File: src/rtl/rf_selftest_seq.sv
// Register file self-test sequencer: writes a seeded pattern to every
// register, then reads each one back through both read ports and counts
// mismatches. Reports done/pass, a saturating error count and the first
// failing address.
module rf_selftest_seq #(
    parameter int unsigned ADDR_W  = 5,
    parameter int unsigned DATA_W  = 32,
    parameter logic [31:0] SEED    = 32'hA5A5_0000,
    parameter bit          R0_ZERO = 1'b1
) (
    input  logic              clk,
    input  logic              rst_n,
    input  logic              start,
    output logic              we,
    output logic [ADDR_W-1:0] waddr,
    output logic [DATA_W-1:0] wdata,
    output logic [ADDR_W-1:0] raddr_a,
    output logic [ADDR_W-1:0] raddr_b,
    input  logic [DATA_W-1:0] rdata_a,
    input  logic [DATA_W-1:0] rdata_b,
    output logic              busy,
    output logic              done,
    output logic              pass,
    output logic [7:0]        err_cnt,
    output logic [ADDR_W-1:0] first_err_addr
);

    typedef enum logic [2:0] {S_IDLE, S_WRITE, S_READ, S_CHECK, S_DONE} state_t;

    localparam logic [ADDR_W-1:0] LAST = '1;

    state_t            state_q, state_d;
    logic [ADDR_W-1:0] idx_q, idx_d;
    logic              we_q, we_d;
    logic [ADDR_W-1:0] waddr_q, waddr_d;
    logic [DATA_W-1:0] wdata_q, wdata_d;
    logic [ADDR_W-1:0] raddr_a_q, raddr_a_d;
    logic [ADDR_W-1:0] raddr_b_q, raddr_b_d;
    logic              busy_q, busy_d;
    logic              done_q, done_d;
    logic              pass_q, pass_d;
    logic [7:0]        err_cnt_q, err_cnt_d;
    logic [ADDR_W-1:0] first_err_q, first_err_d;

    logic [ADDR_W-1:0] idx_inc;
    logic              mism_a, mism_b;
    logic [8:0]        err_sum;

    // Write pattern: seed XOR the index replicated into every byte.
    function automatic logic [DATA_W-1:0] pat(input logic [ADDR_W-1:0] i);
        logic [31:0] p;
        p = SEED ^ (32'(i) * 32'h0101_0101);
        return DATA_W'(p);
    endfunction

    // Expected read value; register 0 may be hardwired to zero.
    function automatic logic [DATA_W-1:0] exp_val(input logic [ADDR_W-1:0] i);
        if (R0_ZERO && (i == '0)) begin
            return '0;
        end
        return pat(i);
    endfunction

    assign idx_inc = idx_q + 1'b1;

    // Next-state and registered-output computation.
    always_comb begin
        state_d     = state_q;
        idx_d       = idx_q;
        we_d        = we_q;
        waddr_d     = waddr_q;
        wdata_d     = wdata_q;
        raddr_a_d   = raddr_a_q;
        raddr_b_d   = raddr_b_q;
        busy_d      = busy_q;
        done_d      = done_q;
        pass_d      = pass_q;
        err_cnt_d   = err_cnt_q;
        first_err_d = first_err_q;
        mism_a      = 1'b0;
        mism_b      = 1'b0;
        err_sum     = '0;

        case (state_q)
            S_IDLE, S_DONE: begin
                if (start) begin
                    state_d     = S_WRITE;
                    idx_d       = '0;
                    we_d        = 1'b1;
                    waddr_d     = '0;
                    wdata_d     = pat('0);
                    raddr_a_d   = '0;
                    raddr_b_d   = '0;
                    busy_d      = 1'b1;
                    done_d      = 1'b0;
                    pass_d      = 1'b0;
                    err_cnt_d   = '0;
                    first_err_d = '0;
                end
            end
            S_WRITE: begin
                if (idx_q == LAST) begin
                    state_d   = S_READ;
                    idx_d     = '0;
                    we_d      = 1'b0;
                    raddr_a_d = '0;
                    raddr_b_d = LAST;
                end else begin
                    idx_d   = idx_inc;
                    waddr_d = idx_inc;
                    wdata_d = pat(idx_inc);
                end
            end
            S_READ: begin
                state_d = S_CHECK;
            end
            S_CHECK: begin
                // Port B walks the registers in reverse: NREG-1-idx == ~idx.
                mism_a  = (rdata_a != exp_val(idx_q));
                mism_b  = (rdata_b != exp_val(~idx_q));
                err_sum = 9'(err_cnt_q) + 9'(mism_a) + 9'(mism_b);
                err_cnt_d = err_sum[8] ? 8'hFF : err_sum[7:0];
                // err_cnt saturates rather than wraps, so zero means no error yet.
                if (err_cnt_q == 8'd0) begin
                    if (mism_a) begin
                        first_err_d = idx_q;
                    end else if (mism_b) begin
                        first_err_d = ~idx_q;
                    end
                end
                if (idx_q == LAST) begin
                    state_d = S_DONE;
                    busy_d  = 1'b0;
                    done_d  = 1'b1;
                    pass_d  = (err_cnt_d == 8'd0);
                end else begin
                    state_d   = S_READ;
                    idx_d     = idx_inc;
                    raddr_a_d = idx_inc;
                    raddr_b_d = ~idx_inc;
                end
            end
            default: begin
                state_d = S_IDLE;
            end
        endcase
    end

    // State and output registers with synchronous active-low reset.
    always_ff @(posedge clk) begin
        if (!rst_n) begin
            state_q     <= S_IDLE;
            idx_q       <= '0;
            we_q        <= 1'b0;
            waddr_q     <= '0;
            wdata_q     <= '0;
            raddr_a_q   <= '0;
            raddr_b_q   <= '0;
            busy_q      <= 1'b0;
            done_q      <= 1'b0;
            pass_q      <= 1'b0;
            err_cnt_q   <= '0;
            first_err_q <= '0;
        end else begin
            state_q     <= state_d;
            idx_q       <= idx_d;
            we_q        <= we_d;
            waddr_q     <= waddr_d;
            wdata_q     <= wdata_d;
            raddr_a_q   <= raddr_a_d;
            raddr_b_q   <= raddr_b_d;
            busy_q      <= busy_d;
            done_q      <= done_d;
            pass_q      <= pass_d;
            err_cnt_q   <= err_cnt_d;
            first_err_q <= first_err_d;
        end
    end

    assign we             = we_q;
    assign waddr          = waddr_q;
    assign wdata          = wdata_q;
    assign raddr_a        = raddr_a_q;
    assign raddr_b        = raddr_b_q;
    assign busy           = busy_q;
    assign done           = done_q;
    assign pass           = pass_q;
    assign err_cnt        = err_cnt_q;
    assign first_err_addr = first_err_q;

endmodule

File: config.mk
export PLATFORM = asap7
export DESIGN_NAME = rf_selftest_seq
export DESIGN_NICKNAME = d
export VERILOG_FILES = /design/src/rtl/rf_selftest_seq.sv
export SDC_FILE = /design/constraint.sdc
export NUM_CORES = 1
export LEC_CHECK = 0
export BUFFER_PORTS_ARGS = -buffer_cell BUFx3_ASAP7_75t_R
export CORE_MARGIN = 2
export CORE_UTILIZATION = 40
export CORNER = TC
export DETAILED_ROUTE_END_ITERATION = 12
export PLACE_DENSITY = 0.67
export SYNTH_ARGS = -nofsm -noshare
export SYNTH_HDL_FRONTEND = slang
export SYNTH_SLANG_ARGS = --single-unit
export TNS_END_PERCENT = 30
File: constraint.sdc
# times in ps, capacitances in fF
create_clock -name clk -period 880 [get_ports clk]
set_clock_uncertainty 15 [all_clocks]
set_input_delay 264 -clock clk [delete_from_list [all_inputs] [get_ports clk]]
set_output_delay 264 -clock clk [all_outputs]
set_load 5 [all_outputs]
==> results of run 1 <==
## report_power, final
group          leakage [nW]  total [mW]  internal, mW  switching [mW]
Combinational          43.2      0.0383        0.0181          0.0201
Clock                 0.853      0.0327        0.0118          0.0209
Sequential             9.52      0.0629        0.0601         0.00279
Total                  53.6       0.134        0.0900          0.0438
## worst min-delay path, stage by stage (launching register included)
cell	delay, ps
DFFHQNx1	61
OAI21x1	10
AND2x2	18
## cell type report
type,count,area [µm²],area share (%)
Inverter,63,2.76,5.00
Timing Repair Buffer,123,10.8,19.5
Sequential cell,43,12.5,22.7
Clock inverter,2,0.175,0.317
Clock buffer,6,0.569,1.03
Tie cell,8,0.350,0.635
Multi-Input combinational cell,242,25.8,46.7
Tap cell,76,2.22,4.02
## flip-flops by register name, indices dropped and copies added (netlist names)
signal and cells:
busy 1, done 1, err_cnt 8, first_err_addr 5, idx_q 5, pass 1, raddr_a 5, raddr_b 5
state_q 3, waddr 4, wdata 4, we 1
## per-layer routing
metal | global-route usage (%) | up-vias
M7 | 0 | -
M2 | 13.0 | 1936
M5 | 3.62 | 2
M4 | 2.68 | 110
M1 | - | 1519
M3 | 12.1 | 241
M6 | 0 | 0
## synth_stat cells (9+ instances only)
library cell / count / share of area (%)
BUFx2: 48 / 7.8
NAND2x1: 19 / 3.7
INVx1: 63 / 6.1
AND4x1: 18 / 4.1
OR4x1: 10 / 2.3
DFFHQNx1: 43 / 28
OAI22x1: 9 / 2.9
NOR2x1: 11 / 2.1
AO21x1: 19 / 3.7
AOI21x1: 13 / 3.4
AND2x2: 19 / 3.7
OA21x2: 24 / 5.4
OR3x1: 22 / 4.3
AND3x1: 13 / 2.5
OA211x2: 12 / 3.1
## cell families after synthesis
family,count (synthesis),synth area share [%]
AOI/OAI and AO/OA,99,25.2
buffers and inverters,115,14.9
DFF,43,27.8
other,1,0.0971
and+or+nand+nor,133,28.3
xor gates and xnor gates,9,3.20
adders and majority gates,1,0.453
## path summary, 6_finish.rpt
kind | from | end | slack (ps)
setup / recovery | rdata_b[12] | pass | 165
setup reg to reg | idx_q[0] | pass | 228
hold / removal | waddr[0] | waddr[0] | 52
hold reg to reg | waddr[0] | waddr[0] | 52
## stage by stage
step                      utilization, %  cells  setup WS (ps)
final                               51.0    563            165
after floorplan                        -    408            157
after global placement              50.3    555            111
after global routing                51.0    563            150
after CTS                           51.0    563            169
after detailed placement            50.3    555            105
==> metrics.md, run 1 <==
| Metric | Value |
|---|---|
| Buf/Inv on CP | 2 |
| Fmax achieved | 1400 MHz |
| CP max FO | 11 |
| DP Wirelength | 973 µm |
| Post_cts resized | 0 |
| Worst vdd ir | 1.09 mV |
| Global-route congestion overflow total | 0 |
| Worst-path clk slew | 41 ps |
| Setup_tns | 0 ps |
| Vias in the first global route | 3,595 |
| WS Path Type | in -> reg |
| Max Slew Vio Count | 0 |
| M4 WL | 114 µm |
| Hold path depth | 2 |
| Largest net degree at the start of global routing | 43 |
| Mapped cell area | 45.1 µm² |
| Synth Area per Inst | 0.112 µm² |
| Worst r2r path cells | 13 |
| Ports | 131 |
| Fraction of layout cells with a size suffix above 1 | 42.9% |
| CTS tree | done |
| Post-synthesis async set-or-reset flop share | 0% |
| Cts hold-fix bufs | 0 |
| Fin area | 55.1 µm² |
| Worst hold path type | reg -> reg |
| DRT Pass-1 Iters | 3 |
| Stages on worst setup path | 14 |
| Fillers | 615 |
| Wire per inst | 2.12 µm |
| Synthesized instance count | 401 |
| Die X | 14.6 µm |
| Total track usage | 6.39% |
| First-pass GRT wire length | 1800 µm |
| Core Box Area | 108 µm² |
| Synth cell types | 32 |
| WL M3 | 529 µm |
| DRC violations left | 0 |
| Commonest non-fill, non-tap cell in the layout | BUFx3 |
| Family with the most delay on the worst path | simple AND/OR/NAND/NOR gates |
| Count of input and output buffers | 122 |
| Slowest cell on the critical path | AND4x1 |
| Minimum clock period | 715 ps |
| Fin Hold WS | 52.1 ps |
| Crit start category | input pin |
| Worst rel slew slack | 53.6% |
| Diode count | 0 |
| Total Power | 0.134 mW |
| CP endpoint kind | flop |
| Worst-Margin Slew | 149 ps |
| Tcrit/Tclk final | 81.2% |
| Core Rows | 38 |
| 1st-iter DRT viols | 94 |
| Wire length on M2 | 417 µm |
| Worst EP required | 910 ps |
| RSZ-0062 raised after global routing | no |
| Synth Flop Type | DFFHQNx1 |
| Clock buffer depth | 2 |
| Post-CTS Setup Inserts | 0 |
| Sinks on Clock Net | 43 |
| PwrDens | 2430 mW/mm² |
| Lkg Pwr | 53.6 nW |
| Routability cong. | 0.542 |
| CTS root buf | BUFx2 |
| CTS Buf Count | 5 |
| H-tree levels | 2 |
| Initial Utilization | 41.7% |
| Post-route ant nets | 0 |
| Ys Warns | 1 |
| Hold Vio Cnt, Final | 0 |
| Status | completed |
| Clock Latency Late Sink | 58 ps |
| Critical path cell sequence | BUFx3 -> XOR2x2 -> OR5x1 -> AOI21x1 -> AND4x1 -> AND3x1 -> FAx1 -> INVx1 -> OR3x1 -> OR3x1 -> OR4x1 -> OA21x2 -> OA211x2 -> OA21x2 |
| Delay of the slowest critical-path stage | 72 ps |
| Register bit total from synthesis | 43 |
| Sequential fraction of the synthesis area | 27.8% |
| Post-placement cell area | 54.4 µm² |
| Die area | 214 µm² |
| Nets | 554 |
| CP arrival | 744 ps |
| DR vias/cell | 6.76 |
| Vert. Die Dim | 14.6 µm |
| Final WL | 1190 µm |
| Most frequent cells in the layout | BUFx3 (123), INVx1 (63), DFFHQNx1 (43), OA21x2 (24), OR3x1 (22) |
| Final setup viols | 0 |
| Max Cap Viol | 0 |
| Area Growth Syn to Fin | 22.3% |
| Via count | 3,808 |
Note: power is estimated with default switching activity, not from simulation.
==> run 2: changes to the inputs <==
Settings changed: PLACE_DENSITY 0.67 to 0.7.
Clock period 880 ps to 610 ps, I/O delays scaled along.
==> metrics.md, run 2 (same netlist as run 1, synthesis figures left out) <==
| Metric | Value |
|---|---|
| Reg2Reg Launch Point | idx_q[0] |
| CTS tree | done |
| Post-CTS Setup Inserts | 0 |
| Initial Utilization | 41.7% |
| Gr busiest metal | M2 |
| Sw Ratio | 32.5% |
| RSZ-0062 raised after global routing | no |
| Worst r2r path cells | 13 |
| Clock buffer depth | 2 |
| Comb pwr share | 29.6% |
| Post-route ant nets | 0 |
| Critical path cell sequence | BUFx3 -> OR4x1 -> OR5x1 -> AO21x1 -> OR5x1 -> AOI211x1 -> FAx1 -> INVx1 -> OR3x1 -> OR3x1 -> BUFx3 -> OR3x1 -> OR3x1 -> AND4x1 |
| First-pass GRT wire length | 1860 µm |
| Fmax achieved | 1840 MHz |
| Worst-path clk slew | 42 ps |
| Final WL | 1240 µm |
| DRT Pass-1 Iters | 4 |
| Hold path depth | 2 |
| Max Slew Vio Count | 0 |
| Register share of total power | 46.3% |
| Global Route M3 Usage | 12.3% |
| Int Pwr | 0.130 mW |
| Via count | 3,923 |
| CTS root buf | BUFx2 |
| Core Rows | 38 |
| Fin Hold WS | 51.8 ps |
| DR vias/cell | 6.83 |
| Area Growth Syn to Fin | 24.5% |
| Die X | 14.6 µm |
| Wire per inst | 2.15 µm |
| Post_cts resized | 0 |
| Total Power | 0.193 mW |
| WS Path Type | in -> reg |
| R2R setup slack | 70 ps |
| Nets | 565 |
| Worst rel slew slack | 53.4% |
| Worst reg2reg endpoint | err_cnt[5] |
| Worst hold path type | reg -> reg |
| CP endpoint kind | flop |
| Clock Latency Late Sink | 57 ps |
| Routability cong. | 0.549 |
| Worst EP required | 636 ps |
| NetSw | 0.0629 mW |
| Crit-path most repeated cell | OR3x1 |
| PwrDens | 3450 mW/mm² |
| Commonest non-fill, non-tap cell in the layout | BUFx3 |
| Clock network power share | 24.1% |
| Core Box Area | 108 µm² |
| Worst-Margin Slew | 149 ps |
| Status | completed |
| Total track usage | 6.69% |
| Cts hold-fix bufs | 0 |
| Fraction of layout cells with a size suffix above 1 | 44.2% |
| Max Cap Viol | 0 |
| Crit start category | input pin |
| Hold Vio Cnt, Final | 0 |
| 1st-iter DRT viols | 177 |
| CP arrival | 569 ps |
| Tcrit/Tclk final | 89.0% |
| DRC violations left | 0 |
| Most frequent cells in the layout | BUFx3 (134), INVx1 (63), DFFHQNx1 (43), OA21x2 (24), OR3x1 (22) |
| Final setup viols | 0 |
| CP max FO | 4 |
| Count of input and output buffers | 122 |
| Slowest cell on the critical path | OR5x1 |
| Minimum clock period | 543 ps |
| CTS Buf Count | 5 |
| H-tree levels | 2 |
| Lkg Pwr | 55.7 nW |
| Hold endpoint | waddr[0] |
| DP Wirelength | 1020 µm |
| Setup_tns | 0 ps |
| GRT M2 Usage | 13.7% |
| Sinks on Clock Net | 43 |
| Ports | 131 |
| Max reg flops | 8 |
| Grt M4 use | 2.67% |
| Worst vdd ir | 1.46 mV |
| Largest net degree at the start of global routing | 43 |
| Vert. Die Dim | 14.6 µm |
| Die area | 214 µm² |
| Delay of the slowest critical-path stage | 40 ps |
| Vias in the first global route | 3,702 |
| Diode count | 0 |
| Global-route congestion overflow total | 0 |
| HP Start | waddr[0] |
==> run 2: cell types whose count changed in the layout (fill, tap and decap cells not counted), sizes merged <==
cell / change
BUF: +11
==> run 2: power groups by stage <==
stage	clock, mW	sequential, mW	combinational (mW)
2_1_floorplan	0	0.0922	0.0406
3_3_place_gp	0	0.0934	0.0568
3_5_place_dp	0	0.0934	0.0574
4_1_cts	0.0472	0.0896	0.0575
5_1_grt	0.0495	0.0898	0.0598
6_report	0.0466	0.0895	0.0572
==> run 2: metrics by stage <==
step           util (%)  instance area, µm²  setup slack (ps)  instances
6_report           51.9                56.1              67.1        574
3_3_place_gp       51.2                55.3              11.5        566
2_1_floorplan         -                45.4             -17.9        408
5_1_grt            51.9                56.1              49.5        574
4_1_cts            51.9                56.1              67.7        574
3_5_place_dp       51.2                55.3              5.35        566
==> run 2: how the worst max path moves through the flow <==
stage          depth (start not counted)         end  slack (ps)         from
3_3_place_gp                          14        pass          11  rdata_a[22]
5_1_grt                               13  err_cnt[3]          50     idx_q[0]
3_5_place_dp                          14        pass           5  rdata_a[22]
2_1_floorplan                         14        pass         -18  rdata_a[22]
6_report                              14  err_cnt[6]          67  rdata_a[22]
4_1_cts                               14  err_cnt[6]          68  rdata_a[22]
==> run 2: cell type report <==
class	count	area [µm²]
fillers	622	51.9
clock buffers	6	0.569
repair buffers	134	11.7
well taps	76	2.22
multi-input cells	242	25.8
flip-flops and latches	43	12.5
inverters	63	2.76
clock inverters	2	0.175
tie cells	8	0.350
==> run 2: per-layer routing <==
layer  up-vias  wire [µm]
M1        1542          -
M7           -          0
M2        2004        423
M5           2        149
M3         261        542
M4         114        121
M6           0          0
==> run 2: critical path: cells and delay by family <==
kind            cells  cell delay, ps
simple gates        8             237
compound gates      2              55
buf+inv             3              57
fa+ha+maj           1              35
==> run 3: changes to the inputs <==
Settings changed: ABC_AREA from default to 1, PLACE_DENSITY 0.7 to 0.68.
Clock period 610 ps to 490 ps, I/O delays scaled along.
==> metrics.md, run 3 <==
| Metric | Value |
|---|---|
| Diode count | 0 |
| Ports | 131 |
| First-pass GRT wire length | 2110 µm |
| Ys Warns | 1 |
| Synth top area cells | DFFHQNx1 (23%), NOR2x1 (9.0%), NAND2x1 (6.5%), AOI21x1 (6.3%), INVx1 (5.8%) |
| WS Path Type | reg -> reg |
| Sw Ratio | 39.9% |
| Hold Vio Cnt, Final | 0 |
| Mapped cell area | 55.3 µm² |
| Global-route congestion overflow total | 0 |
| Fin util | 55.6% |
| Max reg flops | 8 |
| Largest net degree at the start of global routing | 27 |
| Yosys top cell by area | DFFHQNx1 |
| Initial Utilization | 41.8% |
| Commonest non-fill, non-tap cell in the layout | BUFx3 |
| DP Wirelength | 1160 µm |
| CP max FO | 8 |
| Gr busiest metal | M2 |
| Routability cong. | 0.543 |
| Synthesized instance count | 492 |
| Delay of the slowest critical-path stage | 68 ps |
| Worst hold path type | reg -> reg |
| Final setup viols | 8 |
| Clock Latency Late Sink | 58 ps |
| Total track usage | 6.51% |
| Sequential fraction of the synthesis area | 22.7% |
| Worst-Margin Slew | 91.3 ps |
| Reg2Reg Launch Point | idx_q[1] |
| Worst vdd ir | 1.81 mV |
| Failing checks | setup timing |
| Die area | 248 µm² |
| CTS root buf | BUFx4 |
| Vert. Die Dim | 15.8 µm |
| Setup_tns | -76.6 ps |
| CP endpoint kind | flop |
| Fmax achieved | 1970 MHz |
| Area Growth Syn to Fin | 33.0% |
| Lkg Pwr | 73.0 nW |
| Sinks on Clock Net | 43 |
| Fraction of layout cells with a size suffix above 1 | 46.8% |
| Register bit total from synthesis | 43 |
| RSZ-0062 raised after global routing | yes |
| Post-route ant nets | 0 |
| PwrDens | 6280 mW/mm² |
| HP Start | we |
| NetSw | 0.184 mW |
| Synth cell types | 39 |
| Family with the most delay on the worst path | simple AND/OR/NAND/NOR gates |
| Grt M4 use | 2.40% |
| Tcrit/Tclk final | 104% |
| Count leader, synth | INVx1 |
| Vias in the first global route | 4,350 |
| Setup ws final | -18.5 ps |
| GRT M2 Usage | 13.3% |
| Register share of total power | 28.2% |
| Count of input and output buffers | 122 |
| Die X | 15.8 µm |
| Cts hold-fix bufs | 0 |
| Wire per inst | 1.79 µm |
| Fillers | 707 |
| Worst rel slew slack | 71.5% |
| Crit start category | flop |
| Worst-path clk slew | 28 ps |
| DR vias/cell | 5.97 |
| Int Pwr | 0.278 mW |
| Critical path cell sequence | BUFx4f -> XOR2x2 -> OA21x2 -> AND4x1 -> AND5x2 -> FAx1 -> NAND2x1 -> NOR2x1 -> NAND2x1 -> NOR2x1 -> NAND2x1 -> NOR2x1 -> NAND2x2 -> OAI21x1 -> NOR2x1 -> NAND3x1 -> AOI21x1 |
| Critical Path Source | idx_q[1] |
| Slowest cell on the critical path | DFFHQNx1 |
| Clock buffer depth | 2 |
| Register area | 12.6 µm² |
| Comb pwr share | 54.2% |
| Global Route M3 Usage | 13.1% |
| Multi-input logic area | 35.6 µm² |
| CTS Buf Count | 5 |
| Total Power | 0.462 mW |
| WL M3 | 642 µm |
| Status | complete, but fails checks |
| Commonest cells in the synthesized netlist | INVx1 (74), NOR2x1 (57), DFFHQNx1 (43) |
| Core Rows | 42 |
| Most frequent cells in the layout | BUFx3 (185), INVx1 (71), NOR2x1 (56), DFFHQNx1 (41), NAND2x1 (40) |
| H-tree levels | 2 |
| Worst EP required | 519 ps |
| Minimum clock period | 508 ps |
| Synth Flop Type | DFFHQNx1 |
| DRC violations left | 0 |
| Via count | 4,442 |
| Core Box Area | 132 µm² |
| Final WL | 1340 µm |
| M4 WL | 120 µm |
| CTS tree | done |
| Synth Area per Inst | 0.112 µm² |
| DRT Pass-1 Iters | 3 |
| Clock network power share | 17.6% |
| CP arrival | 537 ps |
| 1st-iter DRT viols | 52 |
| Max Cap Viol | 0 |
| Nets | 727 |
| Post-synthesis async set-or-reset flop share | 0% |
| Max Slew Vio Count | 0 |
| Wire length on M2 | 463 µm |
| Crit-path most repeated cell | NOR2x1 |
| Buf/Inv on CP | 1 |
| Post-synth top area share | 22.7% |
## run 3: worst paths after layout
kind / depth (start not counted) / to / slack [ps]
setup / recovery: 17 / pass / -18
hold / removal: 1 / we / 48
setup reg to reg: 17 / pass / -18
hold reg to reg: 1 / we / 48
## run 3: stage by stage
step / instances / worst slack, ps / hold slack (ps) / cell area (µm²)
floorplan: 499 / -64.3 / 44.2 / 55.7
detailed placement: 728 / -81.4 / 47.0 / 71.2
CTS: 738 / -12.5 / 48.2 / 73.0
finish: 744 / -18.5 / 47.7 / 73.6
global placement: 728 / -71.8 / 47.0 / 71.2
global route: 744 / -35.7 / 51.4 / 73.6
## run 3: what timing repair did
item | in CTS | in global routing
pin swaps | 4 | 17
setup buffers | 2 | 7
setup endpoints to repair | 8 | 8
gates resized for setup | 11 | 5
## run 3: layout make-up
class | count | area share, %
tie | 8 | 0.475
clock buffer | 7 | 1.45
timing repair buffer | 195 | 23.9
tap | 84 | 3.33
multi-input combinational | 323 | 48.4
clock inverter | 1 | 0.139
sequential | 43 | 17.1
inverter | 83 | 5.25
## run 3: metal layers
| metal | share of wire (%) | vias up |
|---|---|---|
| M5 | 8.1 | 0 |
| M7 | 0 | - |
| M2 | 35 | 2225 |
| M6 | 0 | 0 |
| M3 | 48 | 249 |
| M4 | 9.0 | 103 |
| M1 | - | 1865 |
## run 3: power by group through the flow
| stage | registers [mW] | logic, mW | clock network (mW) |
|---|---|---|---|
| 6_report | 0.130 | 0.251 | 0.0812 |
| 2_1_floorplan | 0.133 | 0.184 | 0 |
| 3_3_place_gp | 0.134 | 0.242 | 0 |
| 5_1_grt | 0.131 | 0.262 | 0.0848 |
| 4_1_cts | 0.130 | 0.246 | 0.0820 |
| 3_5_place_dp | 0.134 | 0.244 | 0 |
## run 3: cells by family (layout without fill, tap and decap cells)
kind of cell | Yosys count | in the layout | synth area share (%)
and+or+nand+nor | 195 | 195 | 35.9
adders and majority gates | 1 | 1 | 0.369
AOI/OAI and AO/OA | 103 | 103 | 20.6
other | 1 | 8 | 0.0791
xor gates and xnor gates | 24 | 24 | 6.98
buffers and inverters | 125 | 286 | 13.4
DFF | 43 | 43 | 22.7
